--- src/rtl/am_lock_ctrl.sv ---
// am_lock_ctrl: alignment-marker lock controller with flywheel.
// Hunts for a valid AM, confirms it over GOOD_AM periods, then holds lock
// until BAD_AM consecutive misses. A free-running flywheel marks the
// expected AM cycle and the FEC frame boundaries.
// Ports:
//   fullclk, rst_n  - clock, async active-low reset
//   isam, am_field  - AM detector strobe and AM index (4..7 invalid)
//   corrupt_am      - forces the AM on an expect cycle to count as a miss
//   err_clr         - synchronous clear of err_cnt
//   am_lock         - high while LOCKED
//   lane_id         - AM index captured in HUNT
//   am_expect       - flywheel expect-cycle marker (combinational)
//   frame_start     - FEC frame boundary pulse (combinational)
//   slip            - one-cycle pulse on each return to HUNT
//   err_cnt         - saturating count of AMs missed while locked
module am_lock_ctrl #(
  parameter int unsigned AM_PERIOD = 42240,
  parameter int unsigned FRAME_LEN = 1320,
  parameter int unsigned GOOD_AM   = 2,
  parameter int unsigned BAD_AM    = 4
) (
  input  logic        fullclk,
  input  logic        rst_n,
  input  logic        isam,
  input  logic [2:0]  am_field,
  input  logic        corrupt_am,
  input  logic        err_clr,
  output logic        am_lock,
  output logic [1:0]  lane_id,
  output logic        am_expect,
  output logic        frame_start,
  output logic        slip,
  output logic [15:0] err_cnt
);

  localparam int unsigned CW = 16;
  localparam int unsigned GW = (GOOD_AM < 2) ? 1 : $clog2(GOOD_AM + 1);
  localparam int unsigned BW = (BAD_AM < 2) ? 1 : $clog2(BAD_AM + 1);

  typedef enum logic [1:0] {HUNT, CONFIRM, LOCKED} state_t;

  state_t          state, state_nxt;
  logic [CW-1:0]   pcnt, pcnt_nxt;
  logic [CW-1:0]   fcnt, fcnt_nxt;
  logic [GW-1:0]   good_cnt, good_nxt, good_inc;
  logic [BW-1:0]   bad_cnt, bad_nxt, bad_inc;
  logic [1:0]      lane_nxt;
  logic [15:0]     err_nxt;
  logic            slip_nxt;
  logic            reload;
  logic            err_inc;
  logic            am_valid;
  logic            am_good;

  // Expect cycle: flywheel has run a full AM period since the last reload.
  assign am_expect   = (state != HUNT) && (pcnt == CW'(AM_PERIOD));
  assign frame_start = am_lock && (am_expect || (fcnt == CW'(FRAME_LEN)));

  assign am_valid = isam && !am_field[2];
  assign am_good  = am_valid && (am_field[1:0] == lane_id) && !corrupt_am;
  assign good_inc = good_cnt + GW'(1);
  assign bad_inc  = bad_cnt + BW'(1);

  // State register and all registered outputs.
  always_ff @(posedge fullclk or negedge rst_n) begin
    if (!rst_n) begin
      state    <= HUNT;
      pcnt     <= CW'(1);
      fcnt     <= CW'(1);
      good_cnt <= '0;
      bad_cnt  <= '0;
      lane_id  <= '0;
      err_cnt  <= '0;
      am_lock  <= 1'b0;
      slip     <= 1'b0;
    end else begin
      state    <= state_nxt;
      pcnt     <= pcnt_nxt;
      fcnt     <= fcnt_nxt;
      good_cnt <= good_nxt;
      bad_cnt  <= bad_nxt;
      lane_id  <= lane_nxt;
      err_cnt  <= err_nxt;
      am_lock  <= (state_nxt == LOCKED);
      slip     <= slip_nxt;
    end
  end

  // Next-state, counters and error accounting.
  always_comb begin
    state_nxt = state;
    good_nxt  = good_cnt;
    bad_nxt   = bad_cnt;
    lane_nxt  = lane_id;
    slip_nxt  = 1'b0;
    reload    = 1'b0;
    err_inc   = 1'b0;
    pcnt_nxt  = pcnt;
    fcnt_nxt  = fcnt;

    unique case (state)
      HUNT: begin
        if (am_valid) begin
          lane_nxt  = am_field[1:0];
          good_nxt  = GW'(1);
          bad_nxt   = '0;
          reload    = 1'b1;
          state_nxt = (GOOD_AM <= 1) ? LOCKED : CONFIRM;
        end
      end
      CONFIRM: begin
        if (am_expect) begin
          reload = 1'b1;
          if (am_good) begin
            good_nxt = good_inc;
            if (good_inc >= GW'(GOOD_AM)) begin
              state_nxt = LOCKED;
              bad_nxt   = '0;
            end
          end else begin
            state_nxt = HUNT;
            good_nxt  = '0;
            slip_nxt  = 1'b1;
          end
        end
      end
      LOCKED: begin
        if (am_expect) begin
          reload = 1'b1;
          if (am_good) begin
            bad_nxt = '0;
          end else begin
            err_inc = 1'b1;
            if (bad_inc >= BW'(BAD_AM)) begin
              state_nxt = HUNT;
              bad_nxt   = '0;
              good_nxt  = '0;
              slip_nxt  = 1'b1;
            end else begin
              bad_nxt = bad_inc;
            end
          end
        end
      end
      default: begin
        state_nxt = HUNT;
      end
    endcase

    // Flywheel: reload after capture/expect, free-run outside HUNT, hold in HUNT.
    if (reload) begin
      pcnt_nxt = CW'(1);
      fcnt_nxt = CW'(1);
    end else if (state != HUNT) begin
      pcnt_nxt = pcnt + CW'(1);
      fcnt_nxt = (fcnt == CW'(FRAME_LEN)) ? CW'(1) : fcnt + CW'(1);
    end

    // Clear wins over a coincident miss; count saturates.
    if (err_clr) begin
      err_nxt = '0;
    end else if (err_inc && (err_cnt != 16'hFFFF)) begin
      err_nxt = err_cnt + 16'd1;
    end else begin
      err_nxt = err_cnt;
    end
  end

endmodule

--- config.mk ---
export PLATFORM = ihp-sg13g2
export DESIGN_NAME = am_lock_ctrl
export DESIGN_NICKNAME = d
export VERILOG_FILES = /design/src/rtl/am_lock_ctrl.sv
export SDC_FILE = /design/constraint.sdc
export NUM_CORES = 1
export LEC_CHECK = 0
export BUFFER_PORTS_ARGS = -buffer_cell sg13g2_buf_2
export CAP_MARGIN = 20
export CORE_MARGIN = 30
export CORE_UTILIZATION = 53
export CTS_CLUSTER_DIAMETER = 120
export DETAILED_ROUTE_END_ITERATION = 10
export GPL_TIMING_DRIVEN = 0
export PLACE_DENSITY = 0.89
export SLEW_MARGIN = 20
export SYNTH_ARGS = -nofsm -noshare
export SYNTH_HDL_FRONTEND = slang
export SYNTH_SLANG_ARGS = --single-unit
--- constraint.sdc ---
create_clock -name fullclk -period 1.5 [get_ports fullclk]
set_clock_uncertainty 0.05 [all_clocks]
set_input_delay 0.075 -clock fullclk [delete_from_list [all_inputs] [get_ports fullclk]]
set_output_delay 0.075 -clock fullclk [all_outputs]
set_load 0.03 [all_outputs]
Word level (Yosys, flattened, before mapping). Index checks and enable logic that the tools add are counted.

Register bits after elaboration: 59. Bits of input ports: 8. Output and inout bits: 22. Word-level logic and storage cells: 88.

$add $sub $neg: 5. $lt $le $gt $ge: 2. Eq/ne operators: 14. Multiplexer cells: 40. Reductions and logical operators: 18.

Operator list (number): 16-bit 2-to-1 mux (7); 16-bit by 1-bit adder with 16-bit output (second input constant) (3); 2-bit 2-to-1 mux (13); 3-bit 2-to-1 mux (7); 16-bit by 11-bit equality test with 1-bit output (second input constant) (1); 16-bit equality test (second input constant) (1); 16-bit inequality test (second input constant) (1); 2-bit inequality test (second input constant) (7); 2-bit case mux with 3 select lines (2); 6-bit AND reduction (2); 3-bit case mux with 3 select lines (1); 1-bit 2-to-1 mux (8); 1-bit logical AND (6); 2-bit nonzero test (3); 2-bit equality test (second input constant) (2); 1-bit case mux with 2 select lines (2); 3-bit by 1-bit adder with 3-bit output (second input constant) (1); 3-bit >= comparator (second input constant) (1); 3-bit nonzero test (1); 2-bit by 1-bit adder with 2-bit output (second input constant) (1); 2-bit by 1-bit equality test with 1-bit output (second input constant) (1); 2-bit equality test (1); 2-bit >= comparator (second input constant) (1); 1-bit zero test (2); 4 further kinds (4).

Logic depth before layout (Yosys ltp). Gate-level depths: netlist of run 1.

Word-level depth: 10. Mapped depth: 9. Gate-level depth less buffers: 6.

Worst setup path before layout of run 1. Ideal clock, no wire load.

Kind: reg2reg. Start: register pcnt[5]. End: register err_cnt[13]. Setup time: 0.122 ns. Data arrival time: 1.308 ns. Data required time: 1.328 ns. Setup slack: 0.020 ns. Stages on the path, launching flop included: 8. Path buffers: 1. Clock period less this slack: 1.480 ns. Path through: dfrbpq_1 nor4_2 nand4_1 nor4_2 buf_8 nand4_1 xor2_1 nor2_1.

Word-level cells in the longest chain between the ends: 6.

Ends and longest elaborated chain: from (decl) (line 43) `logic [CW-1:0] pcnt, pcnt_nxt;`; from (signal assigned) (line 78) `pcnt <= pcnt_nxt;`; 16-bit equality test (line 56) `assign am_expect = (state != HUNT) && (pcnt == CW'(AM_PERIOD));`; 1-bit logical AND (line 56); 1-bit 2-to-1 mux (line 128) `if (am_expect) begin`; 1-bit 2-to-1 mux (line 101) `unique case (state)`; 1-bit logical AND (line 162) `end else if (err_inc && (err_cnt != 16'hFFFF)) begin`; 2-bit nonzero test (no source line); to (signal assigned) (line 83) `err_cnt <= err_nxt;`; to (decl) (line 33) `output logic [15:0] err_cnt`.

Every way passes these cells. A chain may end at the register's enable or synchronous reset.

Worst setup path after layout of run 1.
Start: register pcnt[10]. End: register err_cnt[6].

The elaborated chain is that of the path after synthesis.

==> results of run 1 <==
==> sequential cells by signal, summed over array words and instances, names as in the netlist <==
signal    flops
good_cnt      2
slip          1
err_cnt      16
am_lock       1
fcnt         16
pcnt         16
lane_id       2
bad_cnt       2
state         1
==> power breakdown <==
group | internal, mW | switching (mW)
combinational | 0.0191 | 0.0362
sequential | 2.03 | 0.000473
clock | 0.816 | 0.472
total | 2.86 | 0.509
==> placed cells by master, fill, tap and decap left out, types with 19 or more instances in the layout <==
| cell type | instances |
|---|---|
| nor2_1 | 42 |
| buf_8 | 23 |
| buf_2 | 37 |
| nand2_1 | 19 |
| o21ai_1 | 19 |
| inv_1 | 23 |
| xor2_1 | 26 |
| buf_1 | 35 |
| dfrbpq_1 | 51 |
| nand4_1 | 22 |
==> timing repair <==
item | in CTS | in global routing
gates resized for setup | 28 | 35
gates cloned | 0 | 0
endpoints found under the setup margin | 53 | 47
endpoints found under the hold margin | 14 | 0
setup buffers | 16 | 15
hold buffers | 5 | 0
pin swaps | 12 | 25
==> area by class of cell <==
cell class | instances | area [µm²]
Timing Repair Buffer | 84 | 945
Buffer | 9 | 145
Sequential cell | 57 | 2800
Inverter | 16 | 87.1
Clock buffer | 17 | 392
Multi-Input combinational cell | 242 | 2580
Clock inverter | 7 | 38.1
Fill cell | 367 | 2960
==> metal layers <==
layer	wire [µm]	global-route usage, %	vias to the layer above
Metal1	-	-	1391
Metal2	6830	16.8	1374
Metal3	4860	8.26	195
Metal4	1020	0.500	8
Metal5	76	0	-
==> critical path, delay by kind of cell, from the launching register on <==
family | cells | cell delay, ps
DFF | 1 | 230
and+or+nand+nor | 5 | 750
buffers and inverters | 3 | 320
xor gates and xnor gates | 1 | 150
==> cells by family (layout without fill, tap and decap cells) <==
group | Yosys count | after routing | share of synthesized area [%]
muxes | 3 | 3 | 0.995
and+or+nand+nor | 158 | 158 | 26.5
buffers and inverters | 27 | 133 | 3.71
xor gates and xnor gates | 37 | 37 | 9.81
AOI/OAI and AO/OA | 44 | 44 | 7.99
DFF | 57 | 57 | 51.0
==> stage by stage <==
step	total power, mW	util, %
6_report	3.37	70.3
5_1_grt	3.46	70.3
4_1_cts	3.36	66.5
3_5_place_dp	2.09	59.0
3_3_place_gp	2.08	57.6
2_1_floorplan	2.05	-
==> how the worst max path moves through the flow <==
| stage | depth (start not counted) | startpoint | end | slack, ps |
|---|---|---|---|---|
| after global routing | 9 | pcnt[8]$_DFFE_PN0P_ | err_cnt[8]$_DFFE_PN0P_ | -240 |
| after floorplan | 7 | pcnt[5]$_DFFE_PN0P_ | err_cnt[13]$_DFFE_PN0P_ | 20 |
| after CTS | 9 | pcnt[2]$_DFFE_PN0P_ | err_cnt[8]$_DFFE_PN0P_ | 3 |
| final | 9 | pcnt[10]$_DFFE_PN0P_ | err_cnt[6]$_DFFE_PN0P_ | -140 |
| after detailed placement | 11 | pcnt[5]$_DFFE_PN0P_ | fcnt[4]$_DFFE_PN0P_ | -560 |
| after global placement | 7 | pcnt[5]$_DFFE_PN0P_ | fcnt[5]$_DFFE_PN0P_ | -240 |
==> impl_metrics.py, run 1 <==
metrics = {
    "outcome": {
        "status": "finished with violations",
        "violations": "fanout limit, setup timing",
    },
    "sta": {
        "min_period_over_period_pct": 109,
        "drv_fanout": 1,
        "rsz0062_at_grt": "yes",
        "hold_viol_final": 0,
        "holdWs_ps": 70.2,
        "period_needed_ps": 1640,
        "tns_ps": -2340,
        "clock.fmax_mhz": 611,
        "setup_viol": 42,
        "maxSlewViolCount": 0,
        "maxSlewHeadroom_pct": 87.0,
        "tightest_slew_ps": 326,
        "fin_ws_ps": -137,
    },
    "cts": {
        "tritoncts": "done",
        "cts_buffers": 17,
        "clk_latency_ps": 330,
        "path_clk_slew_ps": 30,
        "cts_root_buffer": "buf_4",
        "clock-sinks": 57,
        "htreeDepth": 4,
        "cts_max_path_buffers": 2,
    },
    "drt": {
        "ant_nets": 0,
        "drt-total-wl_um": 12800,
        "vias_per_cell": 6.87,
        "dr.first_iter.drc_count": 283,
        "vias": 2968,
        "dr.pass1.iters": 4,
        "drc_errors": 0,
        "wl_per_cell_um": 29.6,
    },
    "cells_and_area": {
        "design_area_um2": 6990,
        "drive_above_1_share_pct": 22.7,
        "finalNonFillerCells": 432,
        "nets": 435,
        "area_delta_synth_final_pct": 27.8,
        "n_antenna_cell": 0,
    },
    "yosys": {
        "syn_nets": 334,
        "ys_seq_area_share_pct": 51.0,
        "synth_seq_cells": 57,
        "synth_commonest_cells": "dfrbpq_1, nor2_1, xor2_1, nand4_1, nand2_1",
        "ys_warn_count": 1,
        "syn_inst": 326,
        "synth_cell_types": 30,
        "yosysTopAreaCellShare_pct": 51.0,
        "syn_area_um2": 5470,
        "yosysMostFrequentCell": "dfrbpq_1",
        "synth_area_per_cell_um2": 16.8,
        "synth_largest_area_cell": "dfrbpq_1",
        "synth_area_leaders": "dfrbpq_1, xor2_1, nor2_1, nand4_1, o21ai_1",
        "synth_ff_type": "dfrbpq_1",
    },
    "worst_setup_path": {
        "crit_path_end_kind": "register",
        "worstSetupPathType": "reg -> reg",
        "rrSetupSlack_ps": -140,
        "crit_path_start_kind": "register",
        "crit_arrival_ps": 1780,
        "cp_max_fo": 7,
        "critPathMaxStageDelay_ps": 230,
        "slowest_stage": "dfrbpq_1",
        "r2r_end": "err_cnt[6]$_DFFE_PN0P_",
        "cp.required_ps": 1650,
        "r2r_cells": 9,
        "r2r-start": "pcnt[10]$_DFFE_PN0P_",
        "path_cells": "nor2b_2 > nand4_1 > buf_1 > nor4_2 > buf_8 > buf_16 > nand3_1 > xor2_1 > nor2_1",
    },
    "power_and_ir_drop": {
        "peakVddDrop_uv": 3660,
        "cellPowerDensity_nw_per_um2": 482,
        "leakage_nw": 254,
    },
    "die": {
        "die_w_um": 162,
        "dieArea_um2": 26100,
        "ios": 30,
        "nWellTaps": 0,
        "core_area_um2": 9950,
        "rows": 26,
        "die_height_um": 162,
        "start_util_pct": 55.0,
    },
    "grt": {
        "grt_use_total_pct": 6.11,
        "grt_pass1_wl_um": 18200,
        "grt_pass1_vias": 2801,
        "antenna_found_initial": 0,
        "overflow": 0,
        "grt_start_max_net_pins": 17,
    },
    "placement": {
        "io_buffers": 29,
        "pre_cts_ws_ps": -558,
        "place_inst": 374,
        "place_area_um2": 5870,
        "hpwlAfterDp_um": 7450,
        "gp_congestion": 0.505,
    },
    "min_path": {
        "hold_path_end": "state[0]$_DFF_PN0_",
        "hold_path.startpoint": "isam",
        "hold_path.class": "in -> reg",
        "holdPathStages": 4,
    },
    "job": {
        "cap_violations": 0,
    },
}
No activity file was read; power rests on OpenSTA's default activity.
==> inputs of run 2 (changes only) <==
--- a/config.mk
+++ b/config.mk
@@ -8,12 +8,12 @@
 export BUFFER_PORTS_ARGS = -buffer_cell sg13g2_buf_2
 export CAP_MARGIN = 20
 export CORE_MARGIN = 30
-export CORE_UTILIZATION = 53
+export CORE_UTILIZATION = 37
 export CTS_CLUSTER_DIAMETER = 120
 export DETAILED_ROUTE_END_ITERATION = 10
 export GPL_TIMING_DRIVEN = 0
-export PLACE_DENSITY = 0.89
-export SLEW_MARGIN = 20
+export PLACE_DENSITY = 0.68
+export SLEW_MARGIN = 40
 export SYNTH_ARGS = -nofsm -noshare
 export SYNTH_HDL_FRONTEND = slang
 export SYNTH_SLANG_ARGS = --single-unit
==> impl_metrics.py, run 2 (synthesis results as in run 1) <==
metrics = {
    "sta": {
        "fin_ws_ps": -41.3,
        "rsz0062_at_grt": "yes",
        "holdWs_ps": 14.2,
        "hold_viol_final": 0,
        "setup_viol": 1,
        "drv_fanout": 1,
        "min_period_over_period_pct": 103,
        "maxSlewHeadroom_pct": 87.8,
        "tightest_slew_ps": 306,
        "period_needed_ps": 1540,
        "maxSlewViolCount": 0,
        "clock.fmax_mhz": 649,
    },
    "worst_setup_path": {
        "path_delay_family": "simple AND/OR/NAND/NOR gates",
        "slowest_stage": "nor4_2",
        "critPathMaxStageDelay_ps": 270,
        "rrSetupSlack_ps": -40,
        "crit_cells": 6,
        "path_cells": "nand3_1 > nor4_2 > nand4_1 > or2_1 > a21o_1 > a21o_1",
        "crit_arrival_ps": 1710,
        "r2r_cells": 6,
        "cp.required_ps": 1670,
        "worstSetupPathType": "reg -> reg",
        "worst_path_most_repeated_cell": "a21o_1",
        "path_buf_inv": 0,
        "crit_path_start_kind": "register",
        "crit_start": "pcnt[1]$_DFFE_PN0P_",
        "cp_max_fo": 5,
        "critPathCapture": "pcnt[14]$_DFFE_PN0P_",
        "crit_path_end_kind": "register",
        "r2r-start": "pcnt[1]$_DFFE_PN0P_",
        "r2r_end": "pcnt[14]$_DFFE_PN0P_",
    },
    "grt": {
        "busiest_layer": "Metal2",
        "grt_pass1_vias": 2635,
        "overflow": 0,
        "grt_util_metal3_pct": 6.76,
        "globalRoutemetal2Util_pct": 10.4,
        "antenna_found_initial": 0,
        "grtUsagemetal4_pct": 0.0531,
        "grt_pass1_wl_um": 16300,
        "grt_start_max_net_pins": 17,
        "grt_use_total_pct": 4.21,
    },
    "die": {
        "core_area_um2": 14600,
        "ios": 30,
        "nWellTaps": 0,
        "start_util_pct": 37.4,
        "dieArea_um2": 33000,
        "rows": 32,
        "die_w_um": 182,
        "die_height_um": 182,
    },
    "cts": {
        "clock-sinks": 57,
        "path_clk_slew_ps": 30,
        "cts_buffers": 17,
        "cts_root_buffer": "buf_4",
        "tritoncts": "done",
        "htreeDepth": 4,
        "cts_max_path_buffers": 2,
        "clk_latency_ps": 330,
    },
    "drt": {
        "dr.first_iter.drc_count": 169,
        "vias_per_cell": 6.30,
        "vias": 2627,
        "dr.pass1.iters": 4,
        "ant_nets": 0,
        "wl_per_cell_um": 25.3,
        "drt-total-wl_um": 10600,
        "drc_errors": 0,
    },
    "cells_and_area": {
        "reg.largest.list": "err_cnt: 16 flops, fcnt: 16 flops, pcnt: 16 flops",
        "area_delta_synth_final_pct": 22.0,
        "fill_cells": 854,
        "layout_common_cells": "dfrbpq_1, nor2_1, buf_2",
        "drive_above_1_share_pct": 19.9,
        "n_antenna_cell": 0,
        "final_common_cell": "dfrbpq_1",
        "nets": 420,
    },
    "min_path": {
        "hold_path.class": "in -> reg",
    },
    "job": {
        "cap_violations": 0,
    },
    "placement": {
        "hpwlAfterDp_um": 7550,
        "gp_congestion": 0.505,
        "io_buffers": 29,
    },
    "outcome": {
        "violations": "fanout limit, setup timing",
        "status": "finished with violations",
    },
    "power_and_ir_drop": {
        "p_clk_share_pct": 38.1,
        "p_sw_mw": 0.498,
        "power_frac_comb_pct": 1.6,
        "peakVddDrop_uv": 5580,
        "power_mw": 3.36,
        "cellPowerDensity_nw_per_um2": 503,
        "p_sw_share_pct": 14.8,
        "power.internal_mw": 2.86,
        "leakage_nw": 537,
        "p_seq_share_pct": 60.3,
    },
}
[run 2: cell types whose count changed in the layout (fill, tap and decap cells not counted), moves of 2 or more]
cell     before  now
a21oi_1       9   11
a21oi_2       4    2
buf_1        35   29
buf_16        4    0
buf_2        37   33
buf_8        23   21
nor2_1       42   47
nor2_2        6    1
[run 2: power by group through the flow]
stage          combinational (mW)  sequential, mW  clock, mW
6_report                   0.0521            2.03       1.28
5_1_grt                    0.0574            2.03       1.36
4_1_cts                    0.0529            2.03       1.29
3_5_place_dp               0.0442            2.05          0
3_3_place_gp               0.0359            2.05          0
2_1_floorplan             0.00664            2.05          0
[run 2: area by class of cell]
type	count	area, µm²	share of cell area (%)
multi-input combinational	242	2560	38.3
sequential	57	2800	42.0
buffer	8	76.2	1.14
timing repair buffer	70	720	10.8
inverter	16	88.9	1.33
clock inverter	7	38.1	0.570
clock buffer	17	392	5.87
[run 2: timing repair]
action                                 in CTS  in global routing
gates resized for setup                    25                 16
endpoints found under the hold margin      14                  0
setup endpoints to repair                  52                 37
pin swaps                                  10                 16
setup buffers                              14                  5
hold buffers                                5                  0
[run 2: worst reg2reg max path: cells and delay by family (launching register included)]
kind / cells / stage delay (ps)
flops: 1 / 230
compound gates: 2 / 240
simple gates: 4 / 910
[run 2: metrics by stage]
stage	TNS, ps	worst slack, ps	util, %	instance area (µm²)	cells
after CTS	0	12.4	45.0	6580	415
final	-41.3	-41.3	45.6	6680	417
after global placement	-7170	-234	39.2	5740	355
after global routing	-1130	-118	45.6	6680	417
after detailed placement	-15170	-574	40.1	5870	373
after floorplan	0	20.0	-	5470	326
[run 2: worst min path at each step]
stage	from	slack (ps)	depth (start not counted)	endpoint
2_1_floorplan	err_clr	80	1	err_cnt[11]$_DFFE_PN0P_
3_3_place_gp	err_clr	200	2	err_cnt[11]$_DFFE_PN0P_
3_5_place_dp	err_clr	210	2	err_cnt[11]$_DFFE_PN0P_
4_1_cts	isam	10	4	state[0]$_DFF_PN0_
5_1_grt	isam	10	4	state[0]$_DFF_PN0_
6_report	isam	10	4	state[0]$_DFF_PN0_
[run 2: per-layer routing]
layer / vias up / routed length (µm)
Metal5: - / 0
Metal1: 1351 / -
Metal2: 1217 / 5710
Metal4: 0 / 280
Metal3: 59 / 4580
